<file path="src/rtl/counter_ctrl_pkg.sv">
// counter_ctrl_pkg
//   Shared constants for the counter controller: default parameter values,
//   FSM state encoding (the low two bits of IDLE/RUN/PAUSE/DONE match the
//   state_LED encoding) and a helper that maps a state to its LED code.
package counter_ctrl_pkg;

    localparam int DB_CYCLES_DEF  = 1_000_000;  // 20 ms at 50 MHz
    localparam int CLR_CYCLES_DEF = 4;
    localparam int MAX_ROUNDS_DEF = 3;

    typedef logic [2:0] state_t;

    localparam logic [2:0] ST_IDLE  = 3'd0;
    localparam logic [2:0] ST_RUN   = 3'd1;
    localparam logic [2:0] ST_PAUSE = 3'd2;
    localparam logic [2:0] ST_DONE  = 3'd3;
    localparam logic [2:0] ST_CLEAR = 3'd4;

    // CLEAR has no LED code of its own and shows as 0.
    function automatic logic [1:0] state_led(input state_t st);
        if (st == ST_CLEAR) begin
            return 2'd0;
        end
        return st[1:0];
    endfunction

endpackage

</file>
<file path="src/rtl/counter_ctrl_if.sv">
// counter_ctrl_if
//   Controller <-> timer bus.
//   wrap_pulse   : timer -> controller, one-clk pulse on timer rollover
//   timer_en     : controller -> timer, count enable
//   timer_modulo : controller -> timer, latched modulo select
//   timer_clr_N  : controller -> timer, active-low clear
//   There is no valid/ready handshake on this bus: every signal is a level
//   or a single-cycle pulse sampled on every rising clk edge.
interface counter_ctrl_if;

    logic wrap_pulse;
    logic timer_en;
    logic timer_modulo;
    logic timer_clr_N;

    modport master (
        input  wrap_pulse,
        output timer_en,
        output timer_modulo,
        output timer_clr_N
    );

    modport slave (
        output wrap_pulse,
        input  timer_en,
        input  timer_modulo,
        input  timer_clr_N
    );

endinterface

</file>
<file path="src/rtl/counter_ctrl_key_debounce.sv">
// key_debounce
//   Debounces one raw active-low pushbutton.
//   clk, rst_N : clock and asynchronous active-low reset
//   key_N      : raw key level, asynchronous to clk
//   press      : one-cycle pulse when the debounced level falls 1 -> 0
//   The raw key passes a 2-FF synchronizer; the debounced level follows the
//   synchronized level only after DB_CYCLES consecutive cycles of
//   disagreement. Any return to agreement restarts the count, so bounce
//   shorter than DB_CYCLES never changes the level.
module key_debounce #(
    parameter int DB_CYCLES = 4
) (
    input  logic clk,
    input  logic rst_N,
    input  logic key_N,
    output logic press
);

    localparam int CW = (DB_CYCLES > 1) ? $clog2(DB_CYCLES) : 1;
    localparam logic [CW-1:0] CNT_LAST = CW'(DB_CYCLES - 1);

    logic          sync1_q, sync2_q;
    logic          level_q, level_d;
    logic [CW-1:0] cnt_q, cnt_d;
    logic          press_q, press_d;

    always_comb begin
        level_d = level_q;
        cnt_d   = '0;
        press_d = 1'b0;
        if (sync2_q != level_q) begin
            if (cnt_q == CNT_LAST) begin
                level_d = sync2_q;
                // Only the released->pressed transition is an event.
                press_d = level_q & ~sync2_q;
            end else begin
                cnt_d = cnt_q + 1'b1;
            end
        end
    end

    // Synchronizer resets to the released level so reset release can never
    // look like a press.
    always_ff @(posedge clk or negedge rst_N) begin
        if (!rst_N) begin
            sync1_q <= 1'b1;
            sync2_q <= 1'b1;
            level_q <= 1'b1;
            cnt_q   <= '0;
            press_q <= 1'b0;
        end else begin
            sync1_q <= key_N;
            sync2_q <= sync1_q;
            level_q <= level_d;
            cnt_q   <= cnt_d;
            press_q <= press_d;
        end
    end

    assign press = press_q;

endmodule

</file>
<file path="src/rtl/counter_ctrl.sv">
// counter_ctrl
//   Start/pause/clear controller for an external round timer.
//   clk, rst_N   : clock and asynchronous active-low reset
//   key_start_N  : raw start/pause pushbutton (active-low)
//   key_clear_N  : raw clear pushbutton (active-low)
//   modulo_SW    : raw modulo select switch, latched on IDLE -> RUN
//   tmr          : timer bus (wrap_pulse in; timer_en/modulo/clr_N out)
//   round_cnt    : wraps counted in the current run, saturates at MAX_ROUNDS
//   state_LED    : IDLE=0, RUN=1, PAUSE=2, DONE=3 (CLEAR shows 0)
//   done_LED     : high only in DONE
//   state_dbg    : raw FSM state, including CLEAR (=4)
//   All outputs are registered from the next-state logic, so they change on
//   the same edge as the state register.
module counter_ctrl
    import counter_ctrl_pkg::*;
#(
    parameter int DB_CYCLES  = DB_CYCLES_DEF,
    parameter int CLR_CYCLES = CLR_CYCLES_DEF,
    parameter int MAX_ROUNDS = MAX_ROUNDS_DEF
) (
    input  logic                 clk,
    input  logic                 rst_N,
    input  logic                 key_start_N,
    input  logic                 key_clear_N,
    input  logic                 modulo_SW,
    counter_ctrl_if.master       tmr,
    output logic [1:0]           round_cnt,
    output logic [1:0]           state_LED,
    output logic                 done_LED,
    output logic [2:0]           state_dbg
);

    localparam int              CCW       = (CLR_CYCLES > 1) ? $clog2(CLR_CYCLES) : 1;
    localparam logic [CCW-1:0]  CLR_LAST  = CCW'(CLR_CYCLES - 1);
    localparam logic [1:0]      ROUND_MAX = 2'(MAX_ROUNDS);

    logic           start_ev, clear_ev;
    logic           mod_sync1_q, mod_sync2_q;

    state_t         state_q, state_d;
    logic [1:0]     round_q, round_d, round_inc;
    logic [CCW-1:0] clr_cnt_q, clr_cnt_d;
    logic           modulo_q, modulo_d;

    logic           timer_en_q, timer_clr_n_q, done_q;
    logic [1:0]     led_q;

    key_debounce #(.DB_CYCLES(DB_CYCLES)) u_start_db (
        .clk   (clk),
        .rst_N (rst_N),
        .key_N (key_start_N),
        .press (start_ev)
    );

    key_debounce #(.DB_CYCLES(DB_CYCLES)) u_clear_db (
        .clk   (clk),
        .rst_N (rst_N),
        .key_N (key_clear_N),
        .press (clear_ev)
    );

    // Saturating increment; in practice RUN leaves before reaching the cap.
    assign round_inc = (round_q == ROUND_MAX) ? round_q : round_q + 2'd1;

    always_comb begin
        state_d   = state_q;
        round_d   = round_q;
        clr_cnt_d = clr_cnt_q;
        modulo_d  = modulo_q;
        if (clear_ev) begin
            // Clear beats start, and re-entering CLEAR restarts its period.
            state_d   = ST_CLEAR;
            clr_cnt_d = '0;
            round_d   = 2'd0;
        end else begin
            case (state_q)
                ST_IDLE: begin
                    if (start_ev) begin
                        state_d  = ST_RUN;
                        modulo_d = mod_sync2_q;
                    end
                end
                ST_RUN: begin
                    if (tmr.wrap_pulse) begin
                        round_d = round_inc;
                        // Reaching the final round beats a coincident start.
                        if (round_inc == ROUND_MAX) begin
                            state_d = ST_DONE;
                        end else if (start_ev) begin
                            state_d = ST_PAUSE;
                        end
                    end else if (start_ev) begin
                        state_d = ST_PAUSE;
                    end
                end
                ST_PAUSE: begin
                    if (start_ev) begin
                        state_d = ST_RUN;
                    end
                end
                ST_CLEAR: begin
                    if (clr_cnt_q == CLR_LAST) begin
                        state_d   = ST_IDLE;
                        clr_cnt_d = '0;
                    end else begin
                        clr_cnt_d = clr_cnt_q + 1'b1;
                    end
                end
                default: begin
                    // DONE: only a clear event leaves.
                end
            endcase
        end
    end

    always_ff @(posedge clk or negedge rst_N) begin
        if (!rst_N) begin
            mod_sync1_q   <= 1'b0;
            mod_sync2_q   <= 1'b0;
            state_q       <= ST_IDLE;
            round_q       <= 2'd0;
            clr_cnt_q     <= '0;
            modulo_q      <= 1'b0;
            timer_en_q    <= 1'b0;
            timer_clr_n_q <= 1'b1;
            done_q        <= 1'b0;
            led_q         <= 2'd0;
        end else begin
            mod_sync1_q   <= modulo_SW;
            mod_sync2_q   <= mod_sync1_q;
            state_q       <= state_d;
            round_q       <= round_d;
            clr_cnt_q     <= clr_cnt_d;
            modulo_q      <= modulo_d;
            timer_en_q    <= (state_d == ST_RUN);
            timer_clr_n_q <= (state_d != ST_CLEAR);
            done_q        <= (state_d == ST_DONE);
            led_q         <= state_led(state_d);
        end
    end

    assign tmr.timer_en     = timer_en_q;
    assign tmr.timer_modulo = modulo_q;
    assign tmr.timer_clr_N  = timer_clr_n_q;
    assign round_cnt        = round_q;
    assign state_LED        = led_q;
    assign done_LED         = done_q;
    assign state_dbg        = state_q;

endmodule

</file>
<file path="src/flat_wrapper.sv">
// flat-port wrapper written by rule: the top's interface ports become plain ports
module counter_ctrl_flat import counter_ctrl_pkg::*;
#(
    parameter int DB_CYCLES  = DB_CYCLES_DEF,
    parameter int CLR_CYCLES = CLR_CYCLES_DEF,
    parameter int MAX_ROUNDS = MAX_ROUNDS_DEF
)
  (clk, rst_N, key_start_N, key_clear_N, modulo_SW, round_cnt, state_LED, done_LED, state_dbg, tmr_wrap_pulse, tmr_timer_en, tmr_timer_modulo, tmr_timer_clr_N);
  counter_ctrl_if tmr_i ();
  input  logic clk;
  input  logic rst_N;
  input  logic key_start_N;
  input  logic key_clear_N;
  input  logic modulo_SW;
  output logic [1:0] round_cnt;
  output logic [1:0] state_LED;
  output logic done_LED;
  output logic [2:0] state_dbg;
  input wire logic [$bits(tmr_i.wrap_pulse)-1:0] tmr_wrap_pulse;
  output wire logic [$bits(tmr_i.timer_en)-1:0] tmr_timer_en;
  output wire logic [$bits(tmr_i.timer_modulo)-1:0] tmr_timer_modulo;
  output wire logic [$bits(tmr_i.timer_clr_N)-1:0] tmr_timer_clr_N;
  assign tmr_i.wrap_pulse = tmr_wrap_pulse;
  assign tmr_timer_en = tmr_i.timer_en;
  assign tmr_timer_modulo = tmr_i.timer_modulo;
  assign tmr_timer_clr_N = tmr_i.timer_clr_N;
  counter_ctrl #(.DB_CYCLES(DB_CYCLES), .CLR_CYCLES(CLR_CYCLES), .MAX_ROUNDS(MAX_ROUNDS)) u_core (.clk(clk), .rst_N(rst_N), .key_start_N(key_start_N), .key_clear_N(key_clear_N), .modulo_SW(modulo_SW), .tmr(tmr_i), .round_cnt(round_cnt), .state_LED(state_LED), .done_LED(done_LED), .state_dbg(state_dbg));
endmodule
</file>
<file path="config.mk">
export PLATFORM = asap7
export DESIGN_NAME = counter_ctrl_flat
export DESIGN_NICKNAME = d
export VERILOG_FILES = /design/src/rtl/counter_ctrl_pkg.sv /design/src/rtl/counter_ctrl_if.sv /design/src/rtl/counter_ctrl_key_debounce.sv /design/src/rtl/counter_ctrl.sv /design/src/flat_wrapper.sv
export SDC_FILE = /design/constraint.sdc
export NUM_CORES = 1
export LEC_CHECK = 0
export ABC_AREA = 1
export BUFFER_PORTS_ARGS = -buffer_cell BUFx2_ASAP7_75t_R
export CAP_MARGIN = 20
export CORE_ASPECT_RATIO = 0.5
export CORE_MARGIN = 1.2
export CORE_UTILIZATION = 65
export CORNER = BC
export CTS_BUF_LIST = BUFx16f_ASAP7_75t_R
export DETAILED_ROUTE_END_ITERATION = 6
export GPL_ROUTABILITY_DRIVEN = 0
export PLACE_DENSITY = 0.85
export SYNTH_ARGS = -nofsm -noshare
export SYNTH_HDL_FRONTEND = slang
export SYNTH_HIERARCHICAL = 1
export SYNTH_MINIMUM_KEEP_SIZE = 0
export SYNTH_SLANG_ARGS = --single-unit
</file>
<file path="constraint.sdc">
# times in ps, capacitances in fF
create_clock -name clk -period 470 [get_ports clk]
set_clock_uncertainty 5 [all_clocks]
set_input_delay 23.5 -clock clk [delete_from_list [all_inputs] [get_ports clk]]
set_output_delay 23.5 -clock clk [all_outputs]
set_load 3 [all_outputs]
</file>
# [Yosys cells after proc, flatten, opt, wreduce, memory -nomap -nowiden]
# Index checks and enable logic that the tools add are counted.
[totals] inputBits=6 out_inout_bits=11 reg_bits=63 elab_cells=77
[op_classes] n_mux=25 n_addsub=4 reduce_logical=9 n_bitwise=5 eq_ne=14
[ops] cell="20-bit 2-to-1 mux" n=4
[ops] cell="20-bit by 1-bit adder with 20-bit output (second input constant)" n=2
[ops] cell="20-bit == test (second input constant)" n=2
[ops] cell="2-bit 2-to-1 mux" n=9
[ops] cell="3-bit 2-to-1 mux" n=6
[ops] cell="3-bit case mux with 3 select lines" n=1
[ops] cell="2-bit == test (second input constant)" n=3
[ops] cell="3-bit by 1-bit == test with 1-bit output (second input constant)" n=2
[ops] cell="3-bit by 2-bit == test with 1-bit output (second input constant)" n=2
[ops] cell="3-bit == test (second input constant)" n=2
[ops] cell="2-bit AND reduction" n=3
[ops] cell="2-bit nonzero test" n=3
[ops] cell="1-bit 2-to-1 mux" n=5
[ops] cell="2-bit by 1-bit adder with 2-bit output (second input constant)" n=2
[ops] cell="3-bit logical NOT" n=1
[ops] cell="3-bit != test (second input constant)" n=1
[ops] cell="1-bit NOT" n=3
[ops] cell="3-bit AND reduction" n=1
[ops] cell="1-bit bitwise AND" n=2
[ops] cell="1-bit != test" n=2
[ops] cell="2-bit OR reduction" n=1

# [Longest topological paths before layout]
# Gate-level depths: netlist (run 1).
[logic_depth] depth_word=10 mapped_depth=7 depth_no_buf=7

# [Cells and area by module]
# Netlist (run 1), hierarchy kept.
[by_module_without_submodules] mod="key_debounce" seq_area_each_um2=9.098 instances=2 area_per_inst_um2=22.074 cells_each=159
[by_module_without_submodules] mod="counter_ctrl" seq_area_each_um2=4.928 instances=1 area_per_inst_um2=10.716 cells_each=76

# [Worst setup path before layout (run 1)]
# OpenSTA, ideal clock, no wires.
[synth_timing] kind="register to register" from="reg u_core.u_clear_db.cnt_q[0]" to="reg u_core.u_clear_db.cnt_q[14]" stages_incl_launch_ff=7 t_arrival_ps=153.8 path_slack_ps=295.6 path_cell_list="DFFASRHQNx1 NOR2x2 NAND2x2 NOR2x2 NAND2x2 OAI21x1 AOI21x1"
[synth_via] elab_chain_len=3 elab_cells_between_ends=4 classes_between="1 x add/sub; 1 x eq/ne; 2 x mux"
[synth_lines] item="start: declaration" line_no="counter_ctrl_key_debounce.sv:24" source="logic [CW-1:0] cnt_q, cnt_d;"
[synth_lines] item="start signal: assignment" line_no="counter_ctrl_key_debounce.sv:55" source="cnt_q <= cnt_d;"
[synth_lines] item="20-bit by 1-bit adder with 20-bit output or 20-bit == test (tied branches)" line_no="counter_ctrl_key_debounce.sv:37, counter_ctrl_key_debounce.sv:32"
[synth_lines] item="20-bit 2-to-1 mux (*)" line_no="counter_ctrl_key_debounce.sv:32" source="if (cnt_q == CNT_LAST) begin"
[synth_lines] item="20-bit 2-to-1 mux (*)" line_no="counter_ctrl_key_debounce.sv:31" source="if (sync2_q != level_q) begin"
[synth_lines] item="named net u_core.u_clear_db.cnt_d[14]" line_no="counter_ctrl_key_debounce.sv:24"
# Mark *: on every way through the listed nets, which the timed path passes. The rest lies on a longest branch.
# A chain may end at the register's enable or synchronous reset.

# [Worst setup path in the final report (run 1)]
[layout_timing] from="reg u_core.u_clear_db.cnt_q[8]" to="reg u_core.u_clear_db.cnt_q[17]"
# The elaborated chain is that of the path after synthesis.

==> results_dict.tcl, run 1 <==
set metrics [dict create \
    die_h_um 8.90 \
    postSynth.asyncResetShare 1.00 \
    synth_largest_area_cell "DFFASRHQNx1" \
    rows 23 \
    finalPower_uw 422 \
    path_depth 7 \
    setup_viol 0 \
    timing.rr.end "u_core/u_clear_db/cnt_q[17]" \
    synth_top_area_frac 0.421 \
    synth_common_cells "79 x NOR2x1, 61 x DFFASRHQNx1, 57 x INVx1, 45 x NAND2x1, 21 x NAND3x1" \
    grt_max_degree 62 \
    wl_per_cell_um 1.65 \
    cts_root_buf "BUFx16f" \
    post_synth.cell_area_avg_um2 0.139 \
    cp-startpoint "u_core/u_clear_db/cnt_q[8]" \
    drtIter0Drc 101 \
    dieArea_um2 137 \
    intPower_uw 303 \
    cap_violations 0 \
    cts_setup_buffers 0 \
    timing.final.crit_share 0.405 \
    clock_path_buffers 2 \
    synth.area.top_cells "DFFASRHQNx1 42%, NOR2x1 13%, NAND2x1 7.2%" \
    status "finished clean" \
    coreArea_um2 80.1 \
    post-route-util 0.785 \
    period_needed_ps 190 \
    n_antenna_cell 0 \
    wl_um 872 \
    cp_data_required_time_ps 485 \
    clk_pin_slew_ps 8 \
    reg2regPathDepth 7 \
    peakVddDrop_mv 3.92 \
    critical_path_class "flip-flop to flip-flop" \
    clkLatencyLatePin_ps 37 \
    seq_power_share 0.287 \
    dp_hpwl_um 637 \
    ys.flop_type "DFFASRHQNx1" \
    p_leak_nw 30.0 \
    vias_per_cell 6.55 \
    max_freq_mhz 5250 \
    netlist_area_um2 54.9 \
    crit_chain "INVx1, NOR2x1, NAND2x1, NOR2x1, NAND2x1, OAI21x1, AOI21x1" \
    areaGrowthSynthToFinish_pct 14.7 \
    vias 3466 \
    min-delay-path-class "input pin to flip-flop" \
    slew_headroom 0.308 \
    h-tree-depth 3 \
    grt_pass1_vias 3300 \
    synth_cells 394 \
    numPortBuffers 16 \
    crit_path_top_delay_cell "DFFASRHQNx1" \
    cts_tree "built" \
    cts.sinks 61 \
    crit_family "simple AND/OR/NAND/NOR gates" \
    rr_startpoint "u_core/u_clear_db/cnt_q[8]" \
    grt-ovfl-total 0 \
    clkPwrFrac 0.666 \
    maxSlewViolCount 0 \
    drc 0 \
    cp-end-kind "flip-flop" \
    fin_area_um2 62.9 \
    seq_area_frac_synth 0.421 \
    hold_viol 0 \
    cts_made_buffers 9 \
    startpoint_type "flip-flop" \
    cp-endpoint "u_core/u_clear_db/cnt_q[17]" \
    first_pass_iters 2 \
    grt_pass1_wl_mm 1.50 \
    die_w_um 15.4 \
    worst-endpoint-arrival_ps 206 \
    switchingPower_uw 118 \
    place_area_um2 59.1 \
    layout-drive-gt1-share 0.188 \
    crit_buf_inv 1 \
    combPwrFrac 0.047 \
    yosys.cell_types.count 27 \
    layout.nets 484 \
    tns_ps 0 \
    slowest_delay_ps 49 \
    rsz0062_at_grt "false" \
    grt_use_total 0.0844 \
    rrSetupSlack_ps 280 \
    switching_share 0.280 \
    ios 17 \
    cellPowerDensity_nw_per_um2 6700 \
    ys_seq_elements 61 \
    worst_slew_pin_slew_ps 222 \
    ys.warnings.count 35 \
    ant_nets 0 \
    synth_most_common_cell "NOR2x1" \
    crit_fanout 8 \
    start_util 0.685 \
]
through the flow:
step | setup WS [ps] | hold WS, ps | instances
2_1_floorplan | 296 | -7.29 | 452
3_3_place_gp | 287 | 19.6 | 507
3_5_place_dp | 281 | 19.6 | 507
4_1_cts | 280 | 3.24 | 529
5_1_grt | 273 | 3.01 | 529
6_report | 280 | 4.60 | 529
power by group through the flow:
stage | Clock (mW) | Sequential [mW] | Combinational [mW]
after global placement | 0 | 0.123 | 0.0183
after detailed placement | 0 | 0.123 | 0.0185
after CTS | 0.281 | 0.121 | 0.0196
after floorplan | 0 | 0.123 | 0.0126
final | 0.281 | 0.121 | 0.0198
after global routing | 0.289 | 0.121 | 0.0213
repair_timing:
| action | CTS | global route |
|---|---|---|
| gates resized for setup | 0 | 0 |
| hold buffers | 6 | 0 |
| hold endpoints to repair | 3 | 0 |
placed cells by master (no fill, tap or decap), types with 2 or more instances in the layout:
cell	n
NOR2x1	79
DFFASRHQNx1	61
TIEHIx1	61
INVx1	57
NAND2x1	45
BUFx2	22
NAND3x1	21
AOI21x1	20
AND3x1	17
INVx2	12
OAI21x1	12
AO21x1	11
BUFx16f	9
OA21x2	8
NOR2x2	8
NOR3x1	8
NAND2x2	7
AO31x2	4
OR2x4	4
INVx3	3
AND2x2	3
INVx4	2
OR2x2	2
XNOR2x2	2
XOR2x2	2
cells by family after synthesis:
group	count (synthesis)	share of synthesized area
xor+xnor	4	0.0117
flops	61	0.421
buf+inv	75	0.0731
other cells	3	0.00239
compound gates	55	0.117
simple gates	196	0.374
worst min-delay path, delay by kind of cell:
family | cells | cell delay [ps]
buf+inv | 3 | 34
registers in the layout (all words and copies together) (netlist names), 2 cells and up:
register and cells:
u_core/state_LED 2, u_core/clr_cnt_q 2, u_core/round_cnt 2, u_core/u_start_db/cnt_q 20, u_core/u_clear_db/cnt_q 20
layout make-up:
type	count	area (um^2)
Multi-Input combinational cell	255	27.6
Sequential cell	61	23.1
Fill cell	383	17.2
Inverter	68	3.16
Clock buffer	9	2.89
Tie cell	61	2.67
Timing Repair Buffer	22	1.60
Tap cell	46	1.34
Clock inverter	7	0.525
how the worst min path moves through the flow:
stage | from | to | slack [ps] | cells after the start
2_1_floorplan | rst_N | u_core/tmr.timer_clr_N | -7 | 0
3_3_place_gp | key_start_N | u_core/u_start_db/sync1_q | 20 | 1
3_5_place_dp | key_start_N | u_core/u_start_db/sync1_q | 20 | 1
4_1_cts | modulo_SW | u_core/mod_sync1_q | 3 | 3
5_1_grt | key_clear_N | u_core/u_clear_db/sync1_q | 3 | 3
6_report | key_start_N | u_core/u_start_db/sync1_q | 5 | 3
per-layer routing:
metal / vias up / wire [um] / share of wire / GRT usage
M3: 188 / 470 / 0.54 / 0.184
M4: 24 / 79 / 0.091 / 0.0330
M5: 0 / 16 / 0.018 / 0.0156
M6: 0 / 0 / 0 / 0
M7: - / 0 / 0 / 0
M2: 1935 / 305 / 0.35 / 0.176
M1: 1319 / - / - / -
(Power assumes the default switching activity.)
==> run 2: changes to the inputs <==
--- a/config.mk
+++ b/config.mk
@@ -10,12 +10,12 @@
 export CAP_MARGIN = 20
 export CORE_ASPECT_RATIO = 0.5
 export CORE_MARGIN = 1.2
-export CORE_UTILIZATION = 65
+export CORE_UTILIZATION = 56
 export CORNER = BC
 export CTS_BUF_LIST = BUFx16f_ASAP7_75t_R
 export DETAILED_ROUTE_END_ITERATION = 6
 export GPL_ROUTABILITY_DRIVEN = 0
-export PLACE_DENSITY = 0.85
+export PLACE_DENSITY = 0.78
 export SYNTH_ARGS = -nofsm -noshare
 export SYNTH_HDL_FRONTEND = slang
 export SYNTH_HIERARCHICAL = 1
==> constraint.sdc (replaced) <==
# times in ps, capacitances in fF
create_clock -name clk -period 160 [get_ports clk]
set_clock_uncertainty 5 [all_clocks]
set_input_delay 8 -clock clk [delete_from_list [all_inputs] [get_ports clk]]
set_output_delay 8 -clock clk [all_outputs]
set_load 3 [all_outputs]
==> run 2 against run 1 <==
  * The flow now finishes with violations (negative setup slack)
  * Hold slack got worse by 1.5 ps
  * Power increased to 2.9 times the previous value
  * Maximum frequency grew 13%
  * Critical path type unchanged
  * Critical endpoint is now u_core/u_start_db/cnt_q[19]
  * Largest power group unchanged
==> results_dict.tcl, run 2 (synthesis gave the netlist of run 1 again) <==
set metrics [dict create \
    clock_path_buffers 2 \
    min-delay-path-class "input pin to flip-flop" \
    switching_share 0.274 \
    h-tree-depth 3 \
    crit_fanout 6 \
    tns_ps -168 \
    cts_root_buf "BUFx16f" \
    combPwrFrac 0.068 \
    first_pass_iters 3 \
    die_w_um 16.4 \
    numPortBuffers 16 \
    layout.nets 607 \
    num-fill-cells 379 \
    switchingPower_uw 340 \
    clkLatencyLatePin_ps 37 \
    vias_per_cell 6.09 \
    drtIter0Drc 45 \
    vias 3995 \
    grt_max_degree 21 \
    finalPower_mw 1.24 \
    layout_common_cells "105 x BUFx3, 72 x NOR2x1, 61 x DFFASRHQNx1, 61 x TIEHIx1, 54 x INVx1" \
    cts_made_buffers 9 \
    seqCellArea_um2 23.1 \
    ios 17 \
    areaGrowthSynthToFinish_pct 38.0 \
    grt-ovfl-total 0 \
    maxSlewViolCount 0 \
    top_regs "u_core/u_clear_db/cnt_q (20), u_core/u_start_db/cnt_q (20)" \
    critical_path_class "flip-flop to flip-flop" \
    wl_per_cell_um 1.63 \
    die_h_um 9.40 \
    final_common_cell "BUFx3" \
    dpl.cell_count 599 \
    grt_pass1_vias 3743 \
    cp-end-kind "flip-flop" \
    slew_headroom 0.848 \
    cellPowerDensity_nw_per_um2 16400 \
    grt_use_total 0.0882 \
    seq_power_share 0.285 \
    period_needed_ps 169 \
    cp_data_required_time_ps 176 \
    cts.sinks 61 \
    max_freq_mhz 5920 \
    rows 25 \
    clkPwrFrac 0.647 \
    timing.final.crit_share 1.06 \
    wl_mm 1.07 \
    layout-drive-gt1-share 0.384 \
    ant_nets 0 \
    post-route-util 0.805 \
    dp_hpwl_um 699 \
    hold_ws_ps 3.12 \
    cts_tree "built" \
    violations "negative setup slack" \
    setup_viol 31 \
    startpoint_type "flip-flop" \
    grt_pass1_wl_mm 1.72 \
    instances_no_fill 656 \
    multi_input_area_um2 28.9 \
    cap_violations 0 \
    worst-endpoint-arrival_ps 185 \
    worst_slack_ps -8.82 \
    clk_pin_slew_ps 8 \
    n_antenna_cell 0 \
    start_util 0.583 \
    worst_slew_pin_slew_ps 48.7 \
    p_leak_nw 47.9 \
    status "complete, but fails checks" \
    dieArea_um2 154 \
    hold_viol 0 \
    rsz0062_at_grt "true" \
    drc 0 \
    peakVddDrop_mv 8.24 \
    intPower_uw 901 \
    coreArea_um2 94.0 \
]
==> run 2: power by group through the flow <==
stage / sequential [mW] / clock, mW / combinational [mW]
floorplan: 0.360 / 0 / 0.0369
global placement: 0.360 / 0 / 0.0712
detailed placement: 0.360 / 0 / 0.0716
CTS: 0.354 / 0.803 / 0.0813
global route: 0.354 / 0.830 / 0.0884
finish: 0.354 / 0.803 / 0.0840
==> run 2: worst paths after layout <==
kind	start	end	slack [ps]	depth (start not counted)
setup / recovery	u_core/u_start_db/cnt_q[1]	u_core/u_start_db/cnt_q[19]	-9	7
hold / removal	key_start_N	u_core/u_start_db/sync1_q	3	4
setup reg to reg	u_core/u_start_db/cnt_q[1]	u_core/u_start_db/cnt_q[19]	-9	7
hold reg to reg	u_core/u_clear_db/sync1_q	u_core/u_clear_db/sync2_q	29	1
max in group asynchronous	rst_N	u_core/u_clear_db/sync1_q	103	4
min in group asynchronous	rst_N	u_core/tmr.timer_modulo	7	4
==> run 2: timing repair <==
item,in CTS,in global routing
hold endpoints to repair,18,0
setup buffers,17,11
endpoints found under the setup margin,31,42
resized for setup,16,12
pin swaps,19,33
hold buffers,13,0
==> run 2: cell type report <==
type                            count  share of cell area
Tap cell                           50              0.0193
Timing Repair Buffer              145               0.171
Sequential cell                    61               0.305
Multi-Input combinational cell    255               0.382
Inverter                           68              0.0429
Clock buffer                        9              0.0381
Clock inverter                      7             0.00558
Tie cell                           61              0.0352
==> run 2: per-stage QoR <==
stage / instance area [um^2] / worst slack (ps)
global route: 75.7 / -15.0
CTS: 74.0 / -7.82
global placement: 67.2 / -7.92
detailed placement: 67.2 / -10.0
floorplan: 57.4 / -13.6
finish: 75.7 / -8.82
==> run 2: critical path, cell delays in order (launching register included) <==
cell and delay (ps):
DFFASRHQNx1 48, NOR2x2 16, NAND2x2 18, NOR2x2 13, NAND2x2 11, OAI21x1 11
BUFx6f 17, AOI21x1 10
==> run 2: layer usage <==
layer / routed length, um / vias to the layer above / track usage
M3: 589 / 194 / 0.193
M7: 0 / - / 0
M4: 81 / 27 / 0.0239
M5: 24 / 0 / 0.0219
M6: 0 / 0 / 0
M1: - / 1561 / -
M2: 373 / 2213 / 0.187
==> run 3: changes to the inputs <==
--- a/config.mk
+++ b/config.mk
@@ -9,7 +9,7 @@
 export BUFFER_PORTS_ARGS = -buffer_cell BUFx2_ASAP7_75t_R
 export CAP_MARGIN = 20
 export CORE_ASPECT_RATIO = 0.5
-export CORE_MARGIN = 1.2
+export CORE_MARGIN = 2
 export CORE_UTILIZATION = 56
 export CORNER = BC
 export CTS_BUF_LIST = BUFx16f_ASAP7_75t_R
@@ -21,3 +21,4 @@
 export SYNTH_HIERARCHICAL = 1
 export SYNTH_MINIMUM_KEEP_SIZE = 0
 export SYNTH_SLANG_ARGS = --single-unit
+export TNS_END_PERCENT = 1
==> run 3 against run 2 <==
  * Largest cell class unchanged
  * Wire length shrank 4.7%
  * Count of clock-buffer cells in the layout is the same
  * Final area shrank 4.1%
  * Largest power group unchanged
  * The flow still finishes with violations (negative setup slack)
==> results_dict.tcl, run 3 (synthesis gave the netlist of run 1 again) <==
set metrics [dict create \
    hold_viol 0 \
    grt_use_total 0.0664 \
    period_needed_ps 172 \
    place_ws_ps -9.79 \
    rows 25 \
    layout-drive-gt1-share 0.344 \
    cts_root_buf "BUFx16f" \
    peakVddDrop_mv 7.69 \
    min-delay-path-class "input pin to flip-flop" \
    grt_pass1_wl_mm 1.70 \
    die_h_um 11.0 \
    grt_pass1_vias 3723 \
    h-tree-depth 3 \
    dieArea_um2 198 \
    ios 17 \
    ant_nets 0 \
    worst_slew_pin_slew_ps 58.3 \
    p_leak_nw 43.5 \
    drc 0 \
    maxSlewViolCount 0 \
    top_regs "u_core/u_clear_db/cnt_q (20), u_core/u_start_db/cnt_q (20)" \
    vias 3830 \
    clkLatencyLatePin_ps 37 \
    numPortBuffers 16 \
    grt_max_degree 23 \
    clk_pin_slew_ps 8 \
    startpoint_type "flip-flop" \
    cts.sinks 61 \
    timing.final.crit_share 1.07 \
    cts_tree "built" \
    rrSetupSlack_ps -12 \
    cellPowerDensity_nw_per_um2 17300 \
    coreArea_um2 94.0 \
    multi_input_area_um2 27.7 \
    layout.nets 588 \
    wl_mm 1.02 \
    cp-end-kind "flip-flop" \
    setup_viol 31 \
    dp_hpwl_um 730 \
    die_w_um 18.0 \
    first_pass_iters 3 \
    rsz0062_at_grt "true" \
    worst_slack_ps -11.8 \
    seqCellArea_um2 23.1 \
    worst-endpoint-arrival_ps 188 \
    finalPower_mw 1.26 \
    num-fill-cells 472 \
    violations "negative setup slack" \
    areaGrowthSynthToFinish_pct 32.4 \
    start_util 0.583 \
    fin_area_um2 72.7 \
    cp_data_required_time_ps 176 \
    critical_path_class "flip-flop to flip-flop" \
    n_antenna_cell 0 \
    instances_no_fill 637 \
    max_freq_mhz 5820 \
    cts_made_buffers 9 \
    tns_ps -197 \
    drtIter0Drc 80 \
    dpl.cell_count 600 \
    layout_common_cells "87 x BUFx3, 77 x NOR2x1, 61 x DFFASRHQNx1, 61 x TIEHIx1, 53 x INVx1" \
    vias_per_cell 6.01 \
    final_common_cell "BUFx3" \
    crit_fanout 7 \
    place_area_um2 67.4 \
    cap_violations 0 \
    status "complete, but fails checks" \
    grt-ovfl-total 0 \
    clock_path_buffers 2 \
    slew_headroom 0.818 \
    wl_per_cell_um 1.60 \
]
==> run 3: report_power, final <==
group          switching [mW]  internal, mW  total (mW)
combinational          0.0520        0.0313      0.0833
sequential            0.00642         0.347       0.354
clock                   0.291         0.529       0.820
==> run 3: stage by stage <==
step            util  hold slack (ps)
5_1_grt        0.773             2.64
3_3_place_gp   0.716             4.08
6_report       0.773             4.04
2_1_floorplan      -            -22.8
3_5_place_dp   0.716             4.21
4_1_cts        0.770            0.117
==> run 3: worst max-delay path: stages (launching register included) <==
cell and delay, ps:
DFFASRHQNx1 51, NOR2x2 14, NAND2x2 18, NOR2x2 13
NAND2x2 10, OAI21x1 11, BUFx6f 17, AOI21x1 11
==> run 3: per-layer routing <==
metal,share of wire,GRT usage,routed length (um)
M7,0,0,0
M6,0,0,0
M5,0.023,0.0150,23
M4,0.083,0.0231,84
M3,0.52,0.139,530
M2,0.37,0.144,380
==> run 3: worst paths after layout <==
| check | startpoint | endpoint | depth (start not counted) |
|---|---|---|---|
| worst min register to register | u_core/u_clear_db/sync1_q | u_core/u_clear_db/sync2_q | 1 |
| max in group asynchronous | rst_N | u_core/mod_sync2_q | 5 |
| worst max-delay path | u_core/u_start_db/cnt_q[3] | u_core/u_start_db/cnt_q[14] | 7 |
| min in group asynchronous | rst_N | u_core/u_clear_db/sync2_q | 4 |
| worst min-delay path | key_clear_N | u_core/u_clear_db/sync1_q | 4 |
| worst max register to register | u_core/u_start_db/cnt_q[3] | u_core/u_start_db/cnt_q[14] | 7 |
==> run 3: layout make-up <==
type / instances / share of cell area
Multi-Input combinational cell: 255 / 0.382
Tap cell: 50 / 0.0201
Timing Repair Buffer: 126 / 0.152
Inverter: 68 / 0.0446
Clock buffer: 9 / 0.0397
Tie cell: 61 / 0.0367
Clock inverter: 7 / 0.00702
Sequential cell: 61 / 0.318
==> run 3: what timing repair did <==
| action | in CTS | in global routing |
|---|---|---|
| hold endpoints to repair | 24 | 0 |
| setup buffers | 4 | 1 |
| gates cloned | 0 | 0 |
| pin swaps | 12 | 12 |
| hold buffers | 16 | 0 |
| gates resized for setup | 5 | 6 |
| setup endpoints to repair | 33 | 40 |
